--- src/rtl/decode_stage_pkg.sv ---
// Global definitions for the decode stage: instruction field positions,
// opcode constants, opcode class lists, widths and the decode FSM state type.
package decode_stage_pkg;

    localparam int PC_W      = 16;
    localparam int IR_W      = 32;
    localparam int DATA_W    = 16;
    localparam int REG_N     = 16;
    localparam int REG_IDX_W = 4;
    localparam int OPC_W     = 8;

    // Instruction word field positions
    localparam int OPC_MSB  = 31;
    localparam int OPC_LSB  = 24;
    localparam int DEST_MSB = 23;
    localparam int DEST_LSB = 20;
    localparam int SRC1_MSB = 19;
    localparam int SRC1_LSB = 16;
    localparam int SRC2_MSB = 11;
    localparam int SRC2_LSB = 8;
    localparam int IMM_MSB  = 15;
    localparam int IMM_LSB  = 0;

    // Opcodes
    localparam logic [7:0] OP_ADD = 8'h01;
    localparam logic [7:0] OP_SUB = 8'h02;
    localparam logic [7:0] OP_AND = 8'h03;
    localparam logic [7:0] OP_LDI = 8'h04;
    localparam logic [7:0] OP_BRZ = 8'h10;
    localparam logic [7:0] OP_BRN = 8'h11;
    localparam logic [7:0] OP_JMP = 8'h12;
    localparam logic [7:0] OP_STW = 8'h20;
    localparam logic [7:0] OP_NOP = 8'hFF;

    // Opcode class lists
    localparam int N_BRANCH = 3;
    localparam int N_WRITES = 4;
    localparam logic [7:0] BRANCH_OPS [N_BRANCH] = '{OP_BRZ, OP_BRN, OP_JMP};
    localparam logic [7:0] WRITES_REG [N_WRITES] = '{OP_ADD, OP_SUB, OP_AND, OP_LDI};

    typedef enum logic [0:0] {
        ST_IDLE    = 1'b0,
        ST_BR_WAIT = 1'b1
    } de_state_e;

    function automatic logic is_branch(input logic [7:0] op);
        logic r;
        r = 1'b0;
        for (int i = 0; i < N_BRANCH; i++) begin
            if (op == BRANCH_OPS[i]) r = 1'b1;
        end
        return r;
    endfunction

    function automatic logic writes_reg(input logic [7:0] op);
        logic r;
        r = 1'b0;
        for (int i = 0; i < N_WRITES; i++) begin
            if (op == WRITES_REG[i]) r = 1'b1;
        end
        return r;
    endfunction

    // ALU ops, stores and the conditional branches read src1
    function automatic logic reads_src1(input logic [7:0] op);
        return (op == OP_ADD) || (op == OP_SUB) || (op == OP_AND) ||
               (op == OP_STW) || (op == OP_BRZ) || (op == OP_BRN);
    endfunction

    // ALU ops and stores read src2
    function automatic logic reads_src2(input logic [7:0] op);
        return (op == OP_ADD) || (op == OP_SUB) || (op == OP_AND) || (op == OP_STW);
    endfunction

endpackage

--- src/rtl/decode_stage_if.sv ---
// Fetch/writeback/branch inputs and DE/EX latch outputs of the decode stage.
interface decode_stage_if;
    import decode_stage_pkg::*;

    logic                 I_LOCK;
    logic [PC_W-1:0]      I_PC;
    logic [IR_W-1:0]      I_IR;
    logic                 I_FetchStall;
    logic                 I_WBEnable;
    logic [REG_IDX_W-1:0] I_WBRegIdx;
    logic [DATA_W-1:0]    I_WBData;
    logic                 I_BranchResolved;

    logic                 O_LOCK;
    logic [PC_W-1:0]      O_PC;
    logic [OPC_W-1:0]     O_Opcode;
    logic [REG_IDX_W-1:0] O_DestIdx;
    logic [DATA_W-1:0]    O_Src1Val;
    logic [DATA_W-1:0]    O_Src2Val;
    logic [DATA_W-1:0]    O_Imm;
    logic                 O_DepStallSignal;
    logic                 O_BranchStallSignal;

    modport master (
        output I_LOCK, I_PC, I_IR, I_FetchStall, I_WBEnable, I_WBRegIdx, I_WBData,
               I_BranchResolved,
        input  O_LOCK, O_PC, O_Opcode, O_DestIdx, O_Src1Val, O_Src2Val, O_Imm,
               O_DepStallSignal, O_BranchStallSignal
    );

    modport slave (
        input  I_LOCK, I_PC, I_IR, I_FetchStall, I_WBEnable, I_WBRegIdx, I_WBData,
               I_BranchResolved,
        output O_LOCK, O_PC, O_Opcode, O_DestIdx, O_Src1Val, O_Src2Val, O_Imm,
               O_DepStallSignal, O_BranchStallSignal
    );
endinterface

--- src/rtl/decode_stage_reg_scoreboard.sv ---
// Register busy-bit scoreboard: set on issue, clear on writeback, and a
// source-hazard query that already sees this cycle's clear.
module reg_scoreboard
    import decode_stage_pkg::*;
(
    input  logic                 clk_i,
    input  logic                 rst_i,
    input  logic                 set_en_i,
    input  logic [REG_IDX_W-1:0] set_idx_i,
    input  logic                 clr_en_i,
    input  logic [REG_IDX_W-1:0] clr_idx_i,
    input  logic                 rd1_en_i,
    input  logic [REG_IDX_W-1:0] rd1_idx_i,
    input  logic                 rd2_en_i,
    input  logic [REG_IDX_W-1:0] rd2_idx_i,
    output logic                 hazard_o
);
    logic [REG_N-1:0] busy_q;
    logic [REG_N-1:0] busy_d;
    logic [REG_N-1:0] clr_mask_s;
    logic [REG_N-1:0] set_mask_s;
    logic [REG_N-1:0] busy_eff_s;

    // Apply clear before set so a same-index set/clear leaves the bit set
    always_comb begin
        clr_mask_s = '0;
        set_mask_s = '0;
        if (clr_en_i) clr_mask_s[clr_idx_i] = 1'b1;
        else          clr_mask_s = '0;
        if (set_en_i) set_mask_s[set_idx_i] = 1'b1;
        else          set_mask_s = '0;
        busy_eff_s = busy_q & ~clr_mask_s;
        busy_d     = busy_eff_s | set_mask_s;
        hazard_o   = (rd1_en_i && busy_eff_s[rd1_idx_i]) ||
                     (rd2_en_i && busy_eff_s[rd2_idx_i]);
    end

    // Busy-bit register, same edge as the rest of the pipeline
    always_ff @(negedge clk_i) begin
        if (rst_i) busy_q <= '0;
        else       busy_q <= busy_d;
    end
endmodule

--- src/rtl/decode_stage.sv ---
// Decode stage: register file, hazard detection, branch wait FSM and the
// DE/EX pipeline latch. All state changes on the falling clock edge.
module decode_stage
    import decode_stage_pkg::*;
(
    input  logic          I_CLOCK,
    input  logic          I_RESET,
    decode_stage_if.slave bus
);
    logic [OPC_W-1:0]     opcode_s;
    logic [REG_IDX_W-1:0] dest_s, src1_s, src2_s;
    logic [DATA_W-1:0]    imm_s, src1_val_s, src2_val_s;
    logic                 valid_s, is_branch_s, hazard_s, held_s, issue_s;
    de_state_e            state_q, state_d;
    logic [DATA_W-1:0]    rf_q [REG_N];

    logic                 lock_q;
    logic [PC_W-1:0]      pc_q;
    logic [OPC_W-1:0]     opc_q;
    logic [REG_IDX_W-1:0] dest_q;
    logic [DATA_W-1:0]    src1v_q, src2v_q, imm_q;

    assign opcode_s = bus.I_IR[OPC_MSB:OPC_LSB];
    assign dest_s   = bus.I_IR[DEST_MSB:DEST_LSB];
    assign src1_s   = bus.I_IR[SRC1_MSB:SRC1_LSB];
    assign src2_s   = bus.I_IR[SRC2_MSB:SRC2_LSB];
    assign imm_s    = bus.I_IR[IMM_MSB:IMM_LSB];

    reg_scoreboard u_sb (
        .clk_i     (I_CLOCK),
        .rst_i     (I_RESET),
        .set_en_i  (issue_s && writes_reg(opcode_s)),
        .set_idx_i (dest_s),
        .clr_en_i  (bus.I_WBEnable),
        .clr_idx_i (bus.I_WBRegIdx),
        .rd1_en_i  (reads_src1(opcode_s)),
        .rd1_idx_i (src1_s),
        .rd2_en_i  (reads_src2(opcode_s)),
        .rd2_idx_i (src2_s),
        .hazard_o  (hazard_s)
    );

    // Validity, hold/issue decision and write-before-read operand fetch
    always_comb begin
        valid_s     = bus.I_LOCK && !bus.I_FetchStall && (opcode_s != OP_NOP);
        is_branch_s = is_branch(opcode_s);
        held_s      = valid_s && (state_q == ST_IDLE) && hazard_s;
        issue_s     = valid_s && (state_q == ST_IDLE) && !hazard_s;
        if (bus.I_WBEnable && (bus.I_WBRegIdx == src1_s)) src1_val_s = bus.I_WBData;
        else                                              src1_val_s = rf_q[src1_s];
        if (bus.I_WBEnable && (bus.I_WBRegIdx == src2_s)) src2_val_s = bus.I_WBData;
        else                                              src2_val_s = rf_q[src2_s];
    end

    assign bus.O_DepStallSignal    = held_s;
    assign bus.O_BranchStallSignal = (state_q == ST_BR_WAIT) || (valid_s && is_branch_s);

    // Next-state logic: wait for resolution after a branch issues
    always_comb begin
        state_d = state_q;
        case (state_q)
            ST_IDLE: begin
                if (issue_s && is_branch_s) state_d = ST_BR_WAIT;
                else                        state_d = ST_IDLE;
            end
            ST_BR_WAIT: begin
                if (bus.I_LOCK && bus.I_BranchResolved) state_d = ST_IDLE;
                else                                    state_d = ST_BR_WAIT;
            end
            default: state_d = ST_IDLE;
        endcase
    end

    // FSM state register
    always_ff @(negedge I_CLOCK) begin
        if (I_RESET) state_q <= ST_IDLE;
        else         state_q <= state_d;
    end

    // Register file; writeback proceeds regardless of pipeline lock
    always_ff @(negedge I_CLOCK) begin
        if (I_RESET) begin
            for (int i = 0; i < REG_N; i++) rf_q[i] <= '0;
        end else if (bus.I_WBEnable) begin
            rf_q[bus.I_WBRegIdx] <= bus.I_WBData;
        end else begin
            rf_q <= rf_q;
        end
    end

    // DE/EX latch: issued instruction or a bubble
    always_ff @(negedge I_CLOCK) begin
        if (I_RESET) begin
            lock_q  <= 1'b0;
            pc_q    <= '0;
            opc_q   <= OP_NOP;
            dest_q  <= '0;
            src1v_q <= '0;
            src2v_q <= '0;
            imm_q   <= '0;
        end else begin
            lock_q <= bus.I_LOCK;
            if (issue_s) begin
                pc_q    <= bus.I_PC;
                opc_q   <= opcode_s;
                dest_q  <= dest_s;
                src1v_q <= src1_val_s;
                src2v_q <= src2_val_s;
                imm_q   <= imm_s;
            end else begin
                pc_q    <= '0;
                opc_q   <= OP_NOP;
                dest_q  <= '0;
                src1v_q <= '0;
                src2v_q <= '0;
                imm_q   <= '0;
            end
        end
    end

    assign bus.O_LOCK    = lock_q;
    assign bus.O_PC      = pc_q;
    assign bus.O_Opcode  = opc_q;
    assign bus.O_DestIdx = dest_q;
    assign bus.O_Src1Val = src1v_q;
    assign bus.O_Src2Val = src2v_q;
    assign bus.O_Imm     = imm_q;
endmodule

--- src/flat_wrapper.sv ---
// flat-port wrapper written by rule: the top's interface ports become plain ports
module decode_stage_flat import decode_stage_pkg::*;
  (I_CLOCK, I_RESET, bus_I_LOCK, bus_I_PC, bus_I_IR, bus_I_FetchStall, bus_I_WBEnable, bus_I_WBRegIdx, bus_I_WBData, bus_I_BranchResolved, bus_O_LOCK, bus_O_PC, bus_O_Opcode, bus_O_DestIdx, bus_O_Src1Val, bus_O_Src2Val, bus_O_Imm, bus_O_DepStallSignal, bus_O_BranchStallSignal);
  decode_stage_if bus_i ();
  input  logic I_CLOCK;
  input  logic I_RESET;
  input wire logic [$bits(bus_i.I_LOCK)-1:0] bus_I_LOCK;
  input wire logic [$bits(bus_i.I_PC)-1:0] bus_I_PC;
  input wire logic [$bits(bus_i.I_IR)-1:0] bus_I_IR;
  input wire logic [$bits(bus_i.I_FetchStall)-1:0] bus_I_FetchStall;
  input wire logic [$bits(bus_i.I_WBEnable)-1:0] bus_I_WBEnable;
  input wire logic [$bits(bus_i.I_WBRegIdx)-1:0] bus_I_WBRegIdx;
  input wire logic [$bits(bus_i.I_WBData)-1:0] bus_I_WBData;
  input wire logic [$bits(bus_i.I_BranchResolved)-1:0] bus_I_BranchResolved;
  output wire logic [$bits(bus_i.O_LOCK)-1:0] bus_O_LOCK;
  output wire logic [$bits(bus_i.O_PC)-1:0] bus_O_PC;
  output wire logic [$bits(bus_i.O_Opcode)-1:0] bus_O_Opcode;
  output wire logic [$bits(bus_i.O_DestIdx)-1:0] bus_O_DestIdx;
  output wire logic [$bits(bus_i.O_Src1Val)-1:0] bus_O_Src1Val;
  output wire logic [$bits(bus_i.O_Src2Val)-1:0] bus_O_Src2Val;
  output wire logic [$bits(bus_i.O_Imm)-1:0] bus_O_Imm;
  output wire logic [$bits(bus_i.O_DepStallSignal)-1:0] bus_O_DepStallSignal;
  output wire logic [$bits(bus_i.O_BranchStallSignal)-1:0] bus_O_BranchStallSignal;
  assign bus_i.I_LOCK = bus_I_LOCK;
  assign bus_i.I_PC = bus_I_PC;
  assign bus_i.I_IR = bus_I_IR;
  assign bus_i.I_FetchStall = bus_I_FetchStall;
  assign bus_i.I_WBEnable = bus_I_WBEnable;
  assign bus_i.I_WBRegIdx = bus_I_WBRegIdx;
  assign bus_i.I_WBData = bus_I_WBData;
  assign bus_i.I_BranchResolved = bus_I_BranchResolved;
  assign bus_O_LOCK = bus_i.O_LOCK;
  assign bus_O_PC = bus_i.O_PC;
  assign bus_O_Opcode = bus_i.O_Opcode;
  assign bus_O_DestIdx = bus_i.O_DestIdx;
  assign bus_O_Src1Val = bus_i.O_Src1Val;
  assign bus_O_Src2Val = bus_i.O_Src2Val;
  assign bus_O_Imm = bus_i.O_Imm;
  assign bus_O_DepStallSignal = bus_i.O_DepStallSignal;
  assign bus_O_BranchStallSignal = bus_i.O_BranchStallSignal;
  decode_stage u_core (.I_CLOCK(I_CLOCK), .I_RESET(I_RESET), .bus(bus_i));
endmodule
--- config.mk ---
export PLATFORM = ihp-sg13g2
export DESIGN_NAME = decode_stage_flat
export DESIGN_NICKNAME = d
export VERILOG_FILES = /design/src/rtl/decode_stage_pkg.sv /design/src/rtl/decode_stage_if.sv /design/src/rtl/decode_stage_reg_scoreboard.sv /design/src/rtl/decode_stage.sv /design/src/flat_wrapper.sv
export SDC_FILE = /design/constraint.sdc
export NUM_CORES = 1
export LEC_CHECK = 0
export ABC_AREA = 1
export BUFFER_PORTS_ARGS = -buffer_cell sg13g2_buf_2
export CAP_MARGIN = 25
export CORE_ASPECT_RATIO = 1.4
export CORE_MARGIN = 18
export CORE_UTILIZATION = 25
export DETAILED_ROUTE_END_ITERATION = 6
export PLACE_DENSITY = 0.37
export SETUP_SLACK_MARGIN = 0.3
export SLEW_MARGIN = 20
export SYNTH_ARGS = -nofsm -noshare
export SYNTH_HDL_FRONTEND = slang
export SYNTH_SLANG_ARGS = --single-unit
export TNS_END_PERCENT = 1
--- constraint.sdc ---
create_clock -name I_CLOCK -period 3.2 [get_ports I_CLOCK]
set_input_delay 0.48 -clock I_CLOCK [delete_from_list [all_inputs] [get_ports I_CLOCK]]
set_output_delay 0.48 -clock I_CLOCK [all_outputs]
set_load 0.02 [all_outputs]
--- ihp-sg13g2_excerpts/config.mk ---
# Excerpt of ihp-sg13g2/config.mk
# A value set with ?= is a default, which the design's own settings replace.
export DONT_USE_CELLS += \
sg13g2_lgcp_1 \
sg13g2_sighold \
sg13g2_slgcp_1 \
sg13g2_dfrbp_2
export MIN_ROUTING_LAYER    ?= Metal2
export MAX_ROUTING_LAYER    ?= Metal5
--- ihp-sg13g2_excerpts/tech.lef ---
# Excerpt of ihp-sg13g2/lef/sg13g2_tech.lef
LAYER Metal2
  TYPE ROUTING ;
  DIRECTION VERTICAL ;
  PITCH 0.48 ;
  WIDTH 0.20 ;
END Metal2
LAYER Metal3
  TYPE ROUTING ;
  DIRECTION HORIZONTAL ;
  PITCH 0.42 ;
  WIDTH 0.20 ;
END Metal3
LAYER Metal4
  TYPE ROUTING ;
  DIRECTION VERTICAL ;
  PITCH 0.48 ;
  WIDTH 0.20 ;
END Metal4
LAYER Metal5
  TYPE ROUTING ;
  DIRECTION HORIZONTAL ;
  PITCH 0.42 ;
  WIDTH 0.20 ;
END Metal5
# Excerpt of ihp-sg13g2/lef/sg13g2_stdcell.lef
SITE CoreSite
  CLASS CORE ;
  SIZE 0.48 BY 3.78 ;
END CoreSite
--- ihp-sg13g2_excerpts/setRC.tcl ---
# Excerpt of ihp-sg13g2/setRC.tcl
# kohm/um and pF/um, for estimates until the routed wires are extracted.
set_layer_rc -layer Metal2 -resistance 2.53519E-03 -capacitance 1.69121E-04
set_layer_rc -layer Metal3 -resistance 1.54329E-03 -capacitance 1.82832E-04
set_layer_rc -layer Metal4 -resistance 6.31424E-04 -capacitance 1.66454E-04
set_layer_rc -layer Metal5 -resistance 6.84051E-04 -capacitance 8.57431E-05
set_wire_rc -signal -resistance 2.07259E-03 -capacitance 1.73072E-04
set_wire_rc -clock -resistance 2.48603E-03 -capacitance 1.44812E-04
--- ihp-sg13g2_excerpts/cells.lib ---
/* Excerpt of the cell library that the flow read, with its values unchanged. It holds, for a
   selection of cell families, the type with the most instances after synthesis of the first run.
   Everything else is left out. */
/* ihp-sg13g2/lib/sg13g2_stdcell_typ_1p20V_25C.lib */
library (sg13g2_stdcell_typ_1p20V_25C) {
  delay_model : table_lookup;
  capacitive_load_unit (1,pf);
  leakage_power_unit : "1pW";
  time_unit : "1ns";
  voltage_unit : "1V";
  input_threshold_pct_fall : 50;
  input_threshold_pct_rise : 50;
  nom_temperature : 25;
  nom_voltage : 1.2;
  output_threshold_pct_fall : 50;
  output_threshold_pct_rise : 50;
  slew_lower_threshold_pct_fall : 20;
  slew_lower_threshold_pct_rise : 20;
  slew_upper_threshold_pct_fall : 80;
  slew_upper_threshold_pct_rise : 80;
  operating_conditions (sg13g2_stdcell_typ_1p20V_25C) {
    process : 1;
    temperature : 25;
    voltage : 1.2;
  }
  cell (sg13g2_a21oi_1) {
    area : 9.072;
    cell_leakage_power : 114.477;
    pin (Y) {
      direction : "output";
      function : "!((A1*A2)+B1)";
      max_capacitance : 0.3;
    }
    pin (A1) {
      direction : "input";
      capacitance : 0.00301392;
      rise_capacitance : 0.00298592;
      fall_capacitance : 0.00304192;
    }
    pin (A2) {
      direction : "input";
      capacitance : 0.00304949;
      rise_capacitance : 0.00309582;
      fall_capacitance : 0.00300316;
    }
    pin (B1) {
      direction : "input";
      capacitance : 0.00287829;
      rise_capacitance : 0.0029488;
      fall_capacitance : 0.00280779;
    }
  }
  cell (sg13g2_dfrbpq_1) {
    area : 48.9888;
    cell_leakage_power : 510.516;
    pin (Q) {
      direction : "output";
      function : "IQ";
      max_capacitance : 0.3;
    }
    pin (CLK) {
      direction : "input";
      capacitance : 0.00276968;
      rise_capacitance : 0.00296935;
      fall_capacitance : 0.00253673;
    }
    pin (D) {
      direction : "input";
      capacitance : 0.00141962;
      rise_capacitance : 0.00140953;
      fall_capacitance : 0.00142972;
    }
    pin (RESET_B) {
      direction : "input";
      capacitance : 0.00508666;
      rise_capacitance : 0.00509659;
      fall_capacitance : 0.00507838;
    }
    ff (IQ,IQN) {
      clear : "RESET_B'";
      clocked_on : "CLK";
      next_state : "D";
    }
  }
  cell (sg13g2_inv_1) {
    area : 5.4432;
    cell_leakage_power : 63.0032;
    pin (Y) {
      direction : "output";
      function : "!(A)";
      max_capacitance : 0.3;
    }
    pin (A) {
      direction : "input";
      capacitance : 0.00286745;
      rise_capacitance : 0.0029192;
      fall_capacitance : 0.00281571;
    }
  }
  cell (sg13g2_nand3_1) {
    area : 9.072;
    cell_leakage_power : 87.1848;
    pin (Y) {
      direction : "output";
      function : "!(A*B*C)";
      max_capacitance : 0.3;
    }
    pin (A) {
      direction : "input";
      capacitance : 0.00287977;
      rise_capacitance : 0.00291574;
      fall_capacitance : 0.0028438;
    }
    pin (B) {
      direction : "input";
      capacitance : 0.00300949;
      rise_capacitance : 0.00311491;
      fall_capacitance : 0.00290407;
    }
    pin (C) {
      direction : "input";
      capacitance : 0.00297917;
      rise_capacitance : 0.00310025;
      fall_capacitance : 0.00285809;
    }
  }
  cell (sg13g2_o21ai_1) {
    area : 9.072;
    cell_leakage_power : 126.64;
    pin (Y) {
      direction : "output";
      function : "!((A1+A2)*B1)";
      max_capacitance : 0.3;
    }
    pin (A1) {
      direction : "input";
      capacitance : 0.00337155;
      rise_capacitance : 0.00346418;
      fall_capacitance : 0.00327892;
    }
    pin (A2) {
      direction : "input";
      capacitance : 0.0033406;
      rise_capacitance : 0.00352754;
      fall_capacitance : 0.00315366;
    }
    pin (B1) {
      direction : "input";
      capacitance : 0.00320963;
      rise_capacitance : 0.00329962;
      fall_capacitance : 0.00311964;
    }
  }
}
Cells and area after synthesis of the first run, for the excerpt's cell types.
Instances and area: a21oi_1 (count 520, area of all instances 4717.4 sq um); o21ai_1 (count 480, area of all instances 4354.6 sq um); dfrbpq_1 (count 350, area of all instances 17146.1 sq um); nand3_1 (count 299, area of all instances 2712.5 sq um); inv_1 (count 273, area of all instances 1486.0 sq um); other types (26) (count 596, area of all instances 5210.8 sq um); all cells (count 2518, area of all instances 35627.4 sq um).

==> metrics.json, run 1 <==
{
  "gpl.final_weighted_congestion": 0.506,
  "total_core_area_um2": 141000,
  "clock_pin_slew_on_the_worst_setup_and_hold_paths_ns": 0.03,
  "status": "complete, but fails checks",
  "worst_r2r_path_depth": 15,
  "rsz0062_at_grt": "true",
  "worst_slew_pin_slew_ns": 0.301,
  "dp_worst_slack_ns": -0.646,
  "yosys.area.top_type_share_pct": 48.1,
  "synth_seq_area_share_pct": 48.1,
  "path_cells": "buf_8, buf_8, inv_8, nor2b_2, nand2_2, nand2_2, nand2_2, nand3_1, nand2_2, nand2_1, nand3_1, nand3_1, nand2_2, buf_1, buf_2, nor2b_2, nand2_2, buf_16, buf_8, buf_8, nor2b_1",
  "final_net_count": 3763,
  "power.internal_mw": 9.39,
  "switching_share_pct": 22.6,
  "fillCellCount": 9698,
  "gr-total-overflow": 0,
  "hold-worst-slack_ns": 0.301,
  "post-route-drc-count": 0,
  "final_layout_size_suffix_gt1_share_pct": 15.6,
  "critical_path_peak_fanout": 8,
  "vias": 21000,
  "synth_cell_type_count": 31,
  "setup_viol_count_final": 98,
  "netSwitchingPower_mw": 2.75,
  "power_leakage_nw": 5970,
  "final_hold_fails": 0,
  "wire_length_of_the_first_global_routing_pass_mm": 168,
  "synth_comb_area_leader": "compound AO/OA/AOI/OAI gates",
  "combinationalPowerShare_pct": 8.9,
  "io_pins": 153,
  "clockRootBuffer": "sg13g2_buf_16",
  "ys_top_cells_by_area": "sg13g2_dfrbpq_1 (48%), sg13g2_a21oi_1 (13%), sg13g2_o21ai_1 (12%), sg13g2_nand3_1 (7.6%), sg13g2_buf_1 (4.4%)",
  "sinks_on_clock_net": 350,
  "synth_cells": 2518,
  "ys_warn_count": 1,
  "hp-class": "flop to flop",
  "max_slew_margin_pct": 88.0,
  "first_global_vias": 20500,
  "endpoint_kind": "flop",
  "cp_data_arrival_time_ns": 2.03,
  "antenna_violations_before_repair": 5,
  "avgViaCountPerCell": 5.68,
  "post_drt_wl_per_cell_um": 32.0,
  "timing.final.ws_setup_ns": -0.230,
  "fraction_of_power_consumed_by_the_clock_network_pct": 41.1,
  "groute.usage.overall_pct": 8.85,
  "antenna_left": 0,
  "synth-compound-area-share_pct": 25.7,
  "synthXorXnorAreaFrac_pct": 0.122,
  "grt_max_degree": 9,
  "power.density_cell_area_nw_per_um2": 252,
  "initial_utilization_pct": 25.3,
  "critical_path_startpoint_category": "primary input",
  "cts-htree-levels": 3,
  "failed_checks": "negative setup slack",
  "cts_hold_buf": 0,
  "totalWireLength_mm": 118,
  "port-buffer-count": 152,
  "die_width_um": 355,
  "finish.cell_count_without_fillers": 3692,
  "tritoncts": "built",
  "fanout_violations": 0,
  "irDropWorstVdd_mv": 5.05,
  "tritoncts.num_buffers": 53,
  "r2r-end": "u_core.bus.O_PC[12]$_SDFF_NP0_",
  "drt_iter0_drc": 1193,
  "endpoint": "u_core.bus.O_PC[12]$_SDFF_NP0_",
  "yosys.area_share.simple_pct": 14.7,
  "p_seq_share_pct": 50.0,
  "row_cnt": 117,
  "data_required_time_at_the_worst_endpoint_ns": 1.80,
  "final-max-slew-violation-count": 0,
  "die-height_um": 483,
  "critical_path.max_stage_delay_ns": 0.17,
  "antenna_cells": 0,
  "fin_worst_skew_ns": 0.0122,
  "crit_start": "bus_I_WBRegIdx[1]",
  "synth.mux.area_fraction_pct": 0,
  "place_inst": 3262,
  "yosys_register_bits": 350,
  "design.die.area_um2": 171000,
  "worst-setup-path-type": "primary input to flop",
  "area_growth_pct": 35.2,
  "drt_first_pass_iters": 5,
  "tap_cells": 0,
  "synthesis.area_per_instance_um2": 14.1,
  "dpl.hpwl_mm": 91.1,
  "timing.reg2reg.setup_slack_ns": 1.73,
  "clk_latency_ns": 0.34,
  "regToRegStartpoint": "u_core.u_sb.busy_q[8]$_SDFF_NP0_",
  "netlist.top_cell.by_area": "sg13g2_dfrbpq_1",
  "maxCapViolations": 0,
  "clock_path_buffers": 3,
  "worst_path_max_delay_cell": "sg13g2_nor2b_2",
  "post_synth_design_cell_area_um2": 35600,
  "worst_path_most_repeated_cell": "sg13g2_nand2_2"
}
critical path, delay by kind of cell:
kind,cells,cell delay [ns]
and+or+nand+nor,13,0.96
buffers and inverters,8,0.58
cells in the final DEF (no fill, tap or decap), drive strengths merged, types with 14 or more instances in the layout:
master | Yosys | routed
nor2b | 33 | 33
a21oi | 520 | 520
nand2 | 179 | 179
tiehi | 1 | 350
o21ai | 480 | 480
nand3 | 299 | 299
buf | 270 | 745
nor3 | 14 | 14
inv | 282 | 632
nor2 | 57 | 57
dfrbpq | 350 | 350
area by class of cell:
type / instances / area, um^2 / area share [%]
repair buffers: 688 / 7870 / 16.3
clock buffers: 57 / 2590 / 5.37
multi-input cells: 1615 / 14500 / 30.1
flip-flops and latches: 350 / 17200 / 35.6
clock inverters: 351 / 1910 / 3.97
inverters: 281 / 1580 / 3.29
tie cells: 350 / 2540 / 5.27
metal layers:
| metal | vias up | wire, um | GRT usage, % |
|---|---|---|---|
| Metal4 | 5 | 4710 | 0.210 |
| Metal5 | - | 41 | 0 |
| Metal3 | 572 | 51100 | 13.8 |
| Metal2 | 9589 | 62200 | 22.3 |
| Metal1 | 10800 | - | - |
flip-flops by register name, indices dropped and copies added, names as in the netlist:
| signal | cells |
|---|---|
| u_core.rf_q | 256 |
| u_core.bus.O_Imm | 16 |
| u_core.bus.O_PC | 16 |
| u_core.bus.O_Src1Val | 16 |
| u_core.bus.O_Src2Val | 16 |
| u_core.u_sb.busy_q | 16 |
| u_core.bus.O_Opcode | 8 |
| u_core.bus.O_DestIdx | 4 |
| u_core.bus.O_LOCK | 1 |
| u_core.state_q | 1 |
synthesized netlist by cell type (all sizes together):
master  count
a21o        2
a21oi     520
a221oi      2
a22oi       3
and2        4
buf       270
dfrbpq    350
inv       282
nand2     179
nand2b      9
nand3     299
nand4       3
nor2       57
nor2b      33
nor3       14
nor4        7
o21ai     480
tiehi       1
xnor2       1
xor2        2
worst min path at each step:
stage,end,startpoint,cells after the start,slack (ns)
after detailed placement,u_core.rf_q[252]$_SDFFE_NP0P_,u_core.rf_q[252]$_SDFFE_NP0P_,2,0.30
after CTS,u_core.rf_q[102]$_SDFFE_NP0P_,u_core.rf_q[102]$_SDFFE_NP0P_,2,0.30
after global routing,u_core.rf_q[157]$_SDFFE_NP0P_,u_core.rf_q[157]$_SDFFE_NP0P_,2,0.32
after floorplan,u_core.rf_q[18]$_SDFFE_NP0P_,u_core.rf_q[18]$_SDFFE_NP0P_,2,0.28
final,u_core.rf_q[214]$_SDFFE_NP0P_,u_core.rf_q[214]$_SDFFE_NP0P_,2,0.30
after global placement,u_core.rf_q[146]$_SDFFE_NP0P_,u_core.rf_q[146]$_SDFFE_NP0P_,2,0.29
per-stage QoR:
step                      cell area (um^2)  utilization (%)  setup TNS [ns]  power, mW
after floorplan                      38200                -          -14.64       7.12
after global placement               42900             30.4          -83.85       7.64
after detailed placement             42900             30.4          -89.00       7.63
after CTS                            47800             33.9          -11.02       12.2
after global routing                 48200             34.2          -25.57       12.7
final                                48200             34.2          -15.91       12.1
what timing repair did:
action | in CTS | in global routing
setup buffers | 18 | 5
pin swaps | 17 | 13
endpoints found under the hold margin | 0 | 0
setup endpoints to repair | 285 | 204
gates cloned | 0 | 0
resized for setup | 93 | 63
logic make-up (layout without fill, tap and decap cells):
family                 count (synthesis)  in the layout
XOR/XNOR                               3              3
AND/OR/NAND/NOR                      605            605
AO/OA/AOI/OAI                       1007           1007
other                                  1            350
flip-flops                           350            350
buffers and inverters                552           1377
power by group through the flow:
stage          clock [mW]  combinational [mW]  sequential (mW)
5_1_grt              5.42                1.20             6.07
6_report             5.00                1.08             6.07
4_1_cts              5.01                1.07             6.07
3_3_place_gp        0.468                1.06             6.11
2_1_floorplan       0.468               0.536             6.12
3_5_place_dp        0.468                1.05             6.11
No activity file was read; power rests on OpenSTA's default activity.
==> run 2, diff against run 1 <==
Settings changed: REMOVE_ABC_BUFFERS set to 1.
==> metrics.json, run 2 (synthesis gave the netlist of run 1 again) <==
{
  "status": "complete, but fails checks",
  "failed_checks": "negative setup slack",
  "most-common-layout-cells": "sg13g2_inv_1 (620), sg13g2_a21oi_1 (517), sg13g2_o21ai_1 (480), sg13g2_tiehi (350), sg13g2_dfrbpq_1 (341)",
  "maxCapViolations": {"value": 0, "change": "unchanged"},
  "regToRegStartpoint": "u_core.u_sb.busy_q[8]$_SDFF_NP0_",
  "row_cnt": {"value": 117, "change": "unchanged"},
  "route.metal4.wl": {"value": 4.07, "unit": "mm", "change": "-14%"},
  "timing.hold.worst.start": "u_core.rf_q[224]$_SDFFE_NP0P_",
  "worst_slew_pin_slew": {"value": 0.294, "unit": "ns", "change": "-0.00733 ns"},
  "gr-total-overflow": {"value": 0, "change": "unchanged"},
  "critical_path_peak_fanout": {"value": 3, "change": "-5"},
  "avgViaCountPerCell": {"value": 5.62, "change": "-1.1%"},
  "port-buffer-count": {"value": 152, "change": "unchanged"},
  "total_core_area": {"value": 141000, "unit": "um^2", "change": "unchanged"},
  "io_pins": {"value": 153, "change": "unchanged"},
  "timing.reg2reg.setup_slack": {"value": 1.80, "unit": "ns", "change": "+0.07 ns"},
  "r2r-end": "u_core.bus.O_Src1Val[5]$_SDFF_NP0_",
  "post-route-drc-count": {"value": 0, "change": "unchanged"},
  "largest_reg_flops": {"value": 256, "change": "unchanged"},
  "tritoncts.num_buffers": {"value": 53, "change": "unchanged"},
  "first_global_vias": {"value": 20300, "change": "-0.98%"},
  "tritoncts": "built",
  "final_hold_fails": {"value": 0, "change": "unchanged"},
  "grt_max_degree": {"value": 9, "change": "unchanged"},
  "mostFrequentLayoutCell": "sg13g2_inv_1",
  "antenna_cells": {"value": 0, "change": "unchanged"},
  "antenna_left": {"value": 0, "change": "unchanged"},
  "setup_viol_count_final": {"value": 87, "change": "-11%"},
  "max_slew_margin": {"value": 88.3, "unit": "%", "change": "+0.29 points"},
  "wire_length_of_the_first_global_routing_pass": {"value": 166, "unit": "mm", "change": "-1.5%"},
  "min_to": "u_core.rf_q[224]$_SDFFE_NP0P_",
  "die_width": {"value": 355, "unit": "um", "change": "unchanged"},
  "clockRootBuffer": "sg13g2_buf_16",
  "antenna_violations_before_repair": {"value": 1, "change": "-4"},
  "most_flop_heavy_register": "u_core.rf_q",
  "clk_latency": {"value": 0.33, "unit": "ns", "change": "about the same"},
  "rsz0062_at_grt": "true",
  "gpl.final_weighted_congestion": {"value": 0.506, "change": "about the same"},
  "final_layout_size_suffix_gt1_share": {"value": 14.6, "unit": "%", "change": "-0.96 points"},
  "fillCellCount": {"value": 9753, "change": "+0.57%"},
  "die-height": {"value": 483, "unit": "um", "change": "unchanged"},
  "fin_worst_skew": {"value": 0.00832, "unit": "ns", "change": "-0.00392 ns"},
  "design.die.area": {"value": 171000, "unit": "um^2", "change": "unchanged"},
  "final-max-slew-violation-count": {"value": 0, "change": "unchanged"},
  "drt_iter0_drc": {"value": 1315, "change": "+10%"},
  "critical_path_startpoint_category": "flop",
  "design_power_total": {"value": 12.1, "unit": "mW", "change": "-0.74%"},
  "worst_r2r_path_depth": {"value": 15, "change": "unchanged"},
  "power.density_cell_area": {"value": 254, "unit": "nW/um^2", "change": "+0.69%"},
  "data_required_time_at_the_worst_endpoint": {"value": 2.72, "unit": "ns", "change": "+0.92 ns"},
  "metal3_length": {"value": 50.1, "unit": "mm", "change": "-2.0%"},
  "cts_hold_buf": {"value": 0, "change": "unchanged"},
  "tap_cells": {"value": 0, "change": "unchanged"},
  "vias": {"value": 20600, "change": "-1.7%"},
  "clock_pin_slew_on_the_worst_setup_and_hold_paths": {"value": 0.03, "unit": "ns", "change": "about the same"},
  "setup_tns": {"value": -7.00, "unit": "ns", "change": "+8.91 ns"},
  "totalWireLength": {"value": 116, "unit": "mm", "change": "-2.1%"},
  "fanout_violations": {"value": 0, "change": "unchanged"},
  "post_drt_wl_per_cell": {"value": 31.5, "unit": "um", "change": "-1.5%"},
  "irDropWorstVdd": {"value": 6.15, "unit": "mV", "change": "+22%"},
  "cp_data_arrival_time": {"value": 2.87, "unit": "ns", "change": "+0.84 ns"},
  "timing.final.ws_setup": {"value": -0.150, "unit": "ns", "change": "+0.0797 ns"},
  "final_net_count": {"value": 3739, "change": "-0.64%"},
  "clock_path_buffers": {"value": 3, "change": "unchanged"},
  "power_leakage": {"value": 5990, "unit": "nW", "change": "+0.29%"},
  "endpoint_kind": "output port",
  "groute.usage.overall": {"value": 8.67, "unit": "%", "change": "-0.18 points"},
  "worst-setup-path-type": "flop to output port",
  "dpl.hpwl": {"value": 88.3, "unit": "mm", "change": "-3.1%"},
  "initial_utilization": {"value": 25.3, "unit": "%", "change": "unchanged"},
  "metal2_length": {"value": 61.3, "unit": "mm", "change": "-1.5%"},
  "drt_first_pass_iters": {"value": 5, "change": "unchanged"},
  "area_growth_pct": 33.3,
  "hp-class": "flop to flop",
  "min_delay_path_depth": {"value": 2, "change": "unchanged"},
  "sinks_on_clock_net": {"value": 350, "change": "unchanged"},
  "cts-htree-levels": {"value": 3, "change": "unchanged"}
}
[run 2: metal layers]
layer	GRT usage, %	vias to the layer above	share of wire, %
Metal1	-	10700	-
Metal2	21.6	9291	53
Metal3	13.6	546	43
Metal4	0.227	21	3.5
Metal5	0.0258	-	0.11
[run 2: through the flow]
stage | cells | area [um^2] | setup WS, ns | utilization [%] | hold WS [ns]
global placement | 3237 | 42100 | -0.500 | 29.9 | 0.292
detailed placement | 3238 | 42100 | -0.557 | 29.9 | 0.293
CTS | 3653 | 47100 | -0.224 | 33.4 | 0.301
global route | 3668 | 47500 | -0.293 | 33.7 | 0.316
floorplan | 2597 | 35700 | -1.57 | - | 0.277
finish | 3668 | 47500 | -0.150 | 33.7 | 0.301
[run 2: final cells by class]
class	instances	area, um^2	share of cell area (%)
clock buffers	57	2590	5.44
clock inverters	351	1910	4.03
inverters	281	1590	3.34
multi-input cells	1615	14600	30.7
flip-flops and latches	350	17200	36.1
tie cells	350	2540	5.35
repair buffers	664	7140	15.0
[run 2: worst max-delay path, cell delays in order (launching register included)]
cell	delay, ns
sg13g2_dfrbpq_2	0.19
sg13g2_nand2_2	0.08
sg13g2_nand2_2	0.04
sg13g2_nand3_1	0.09
sg13g2_nand2_2	0.06
sg13g2_nand2_2	0.05
sg13g2_nand3_1	0.04
sg13g2_nand3_1	0.09
sg13g2_nand2_2	0.05
sg13g2_buf_1	0.07
sg13g2_and2_2	0.11
sg13g2_buf_8	0.08
[run 2: what timing repair did]
action | 4_1_cts | 5_1_grt
endpoints found under the setup margin | 230 | 210
pin swaps | 16 | 17
setup buffers | 8 | 15
gates resized for setup | 97 | 68
[run 2: report_power, final]
group	internal [mW]	switching, mW	total (mW)
registers	6.04	0.0270	6.07
clock network	2.94	2.04	4.98
logic	0.371	0.638	1.01
total	9.35	2.70	12.1
[run 2: how the worst max path moves through the flow]
stage                                           to  cells after the start                             start  slack, ns
2_1_floorplan  u_core.bus.O_Src1Val[15]$_SDFF_NP0_                      3                           I_RESET      -1.57
3_3_place_gp        u_core.bus.O_Imm[7]$_SDFF_NP0_                     17                 bus_I_WBRegIdx[0]      -0.50
3_5_place_dp    u_core.bus.O_Src2Val[5]$_SDFF_NP0_                     10                       bus_I_IR[8]      -0.56
4_1_cts                       bus_O_DepStallSignal                     11  u_core.u_sb.busy_q[8]$_SDFF_NP0_      -0.22
5_1_grt                       bus_O_DepStallSignal                     11  u_core.u_sb.busy_q[8]$_SDFF_NP0_      -0.29
6_report                      bus_O_DepStallSignal                     11  u_core.u_sb.busy_q[4]$_SDFF_NP0_      -0.15
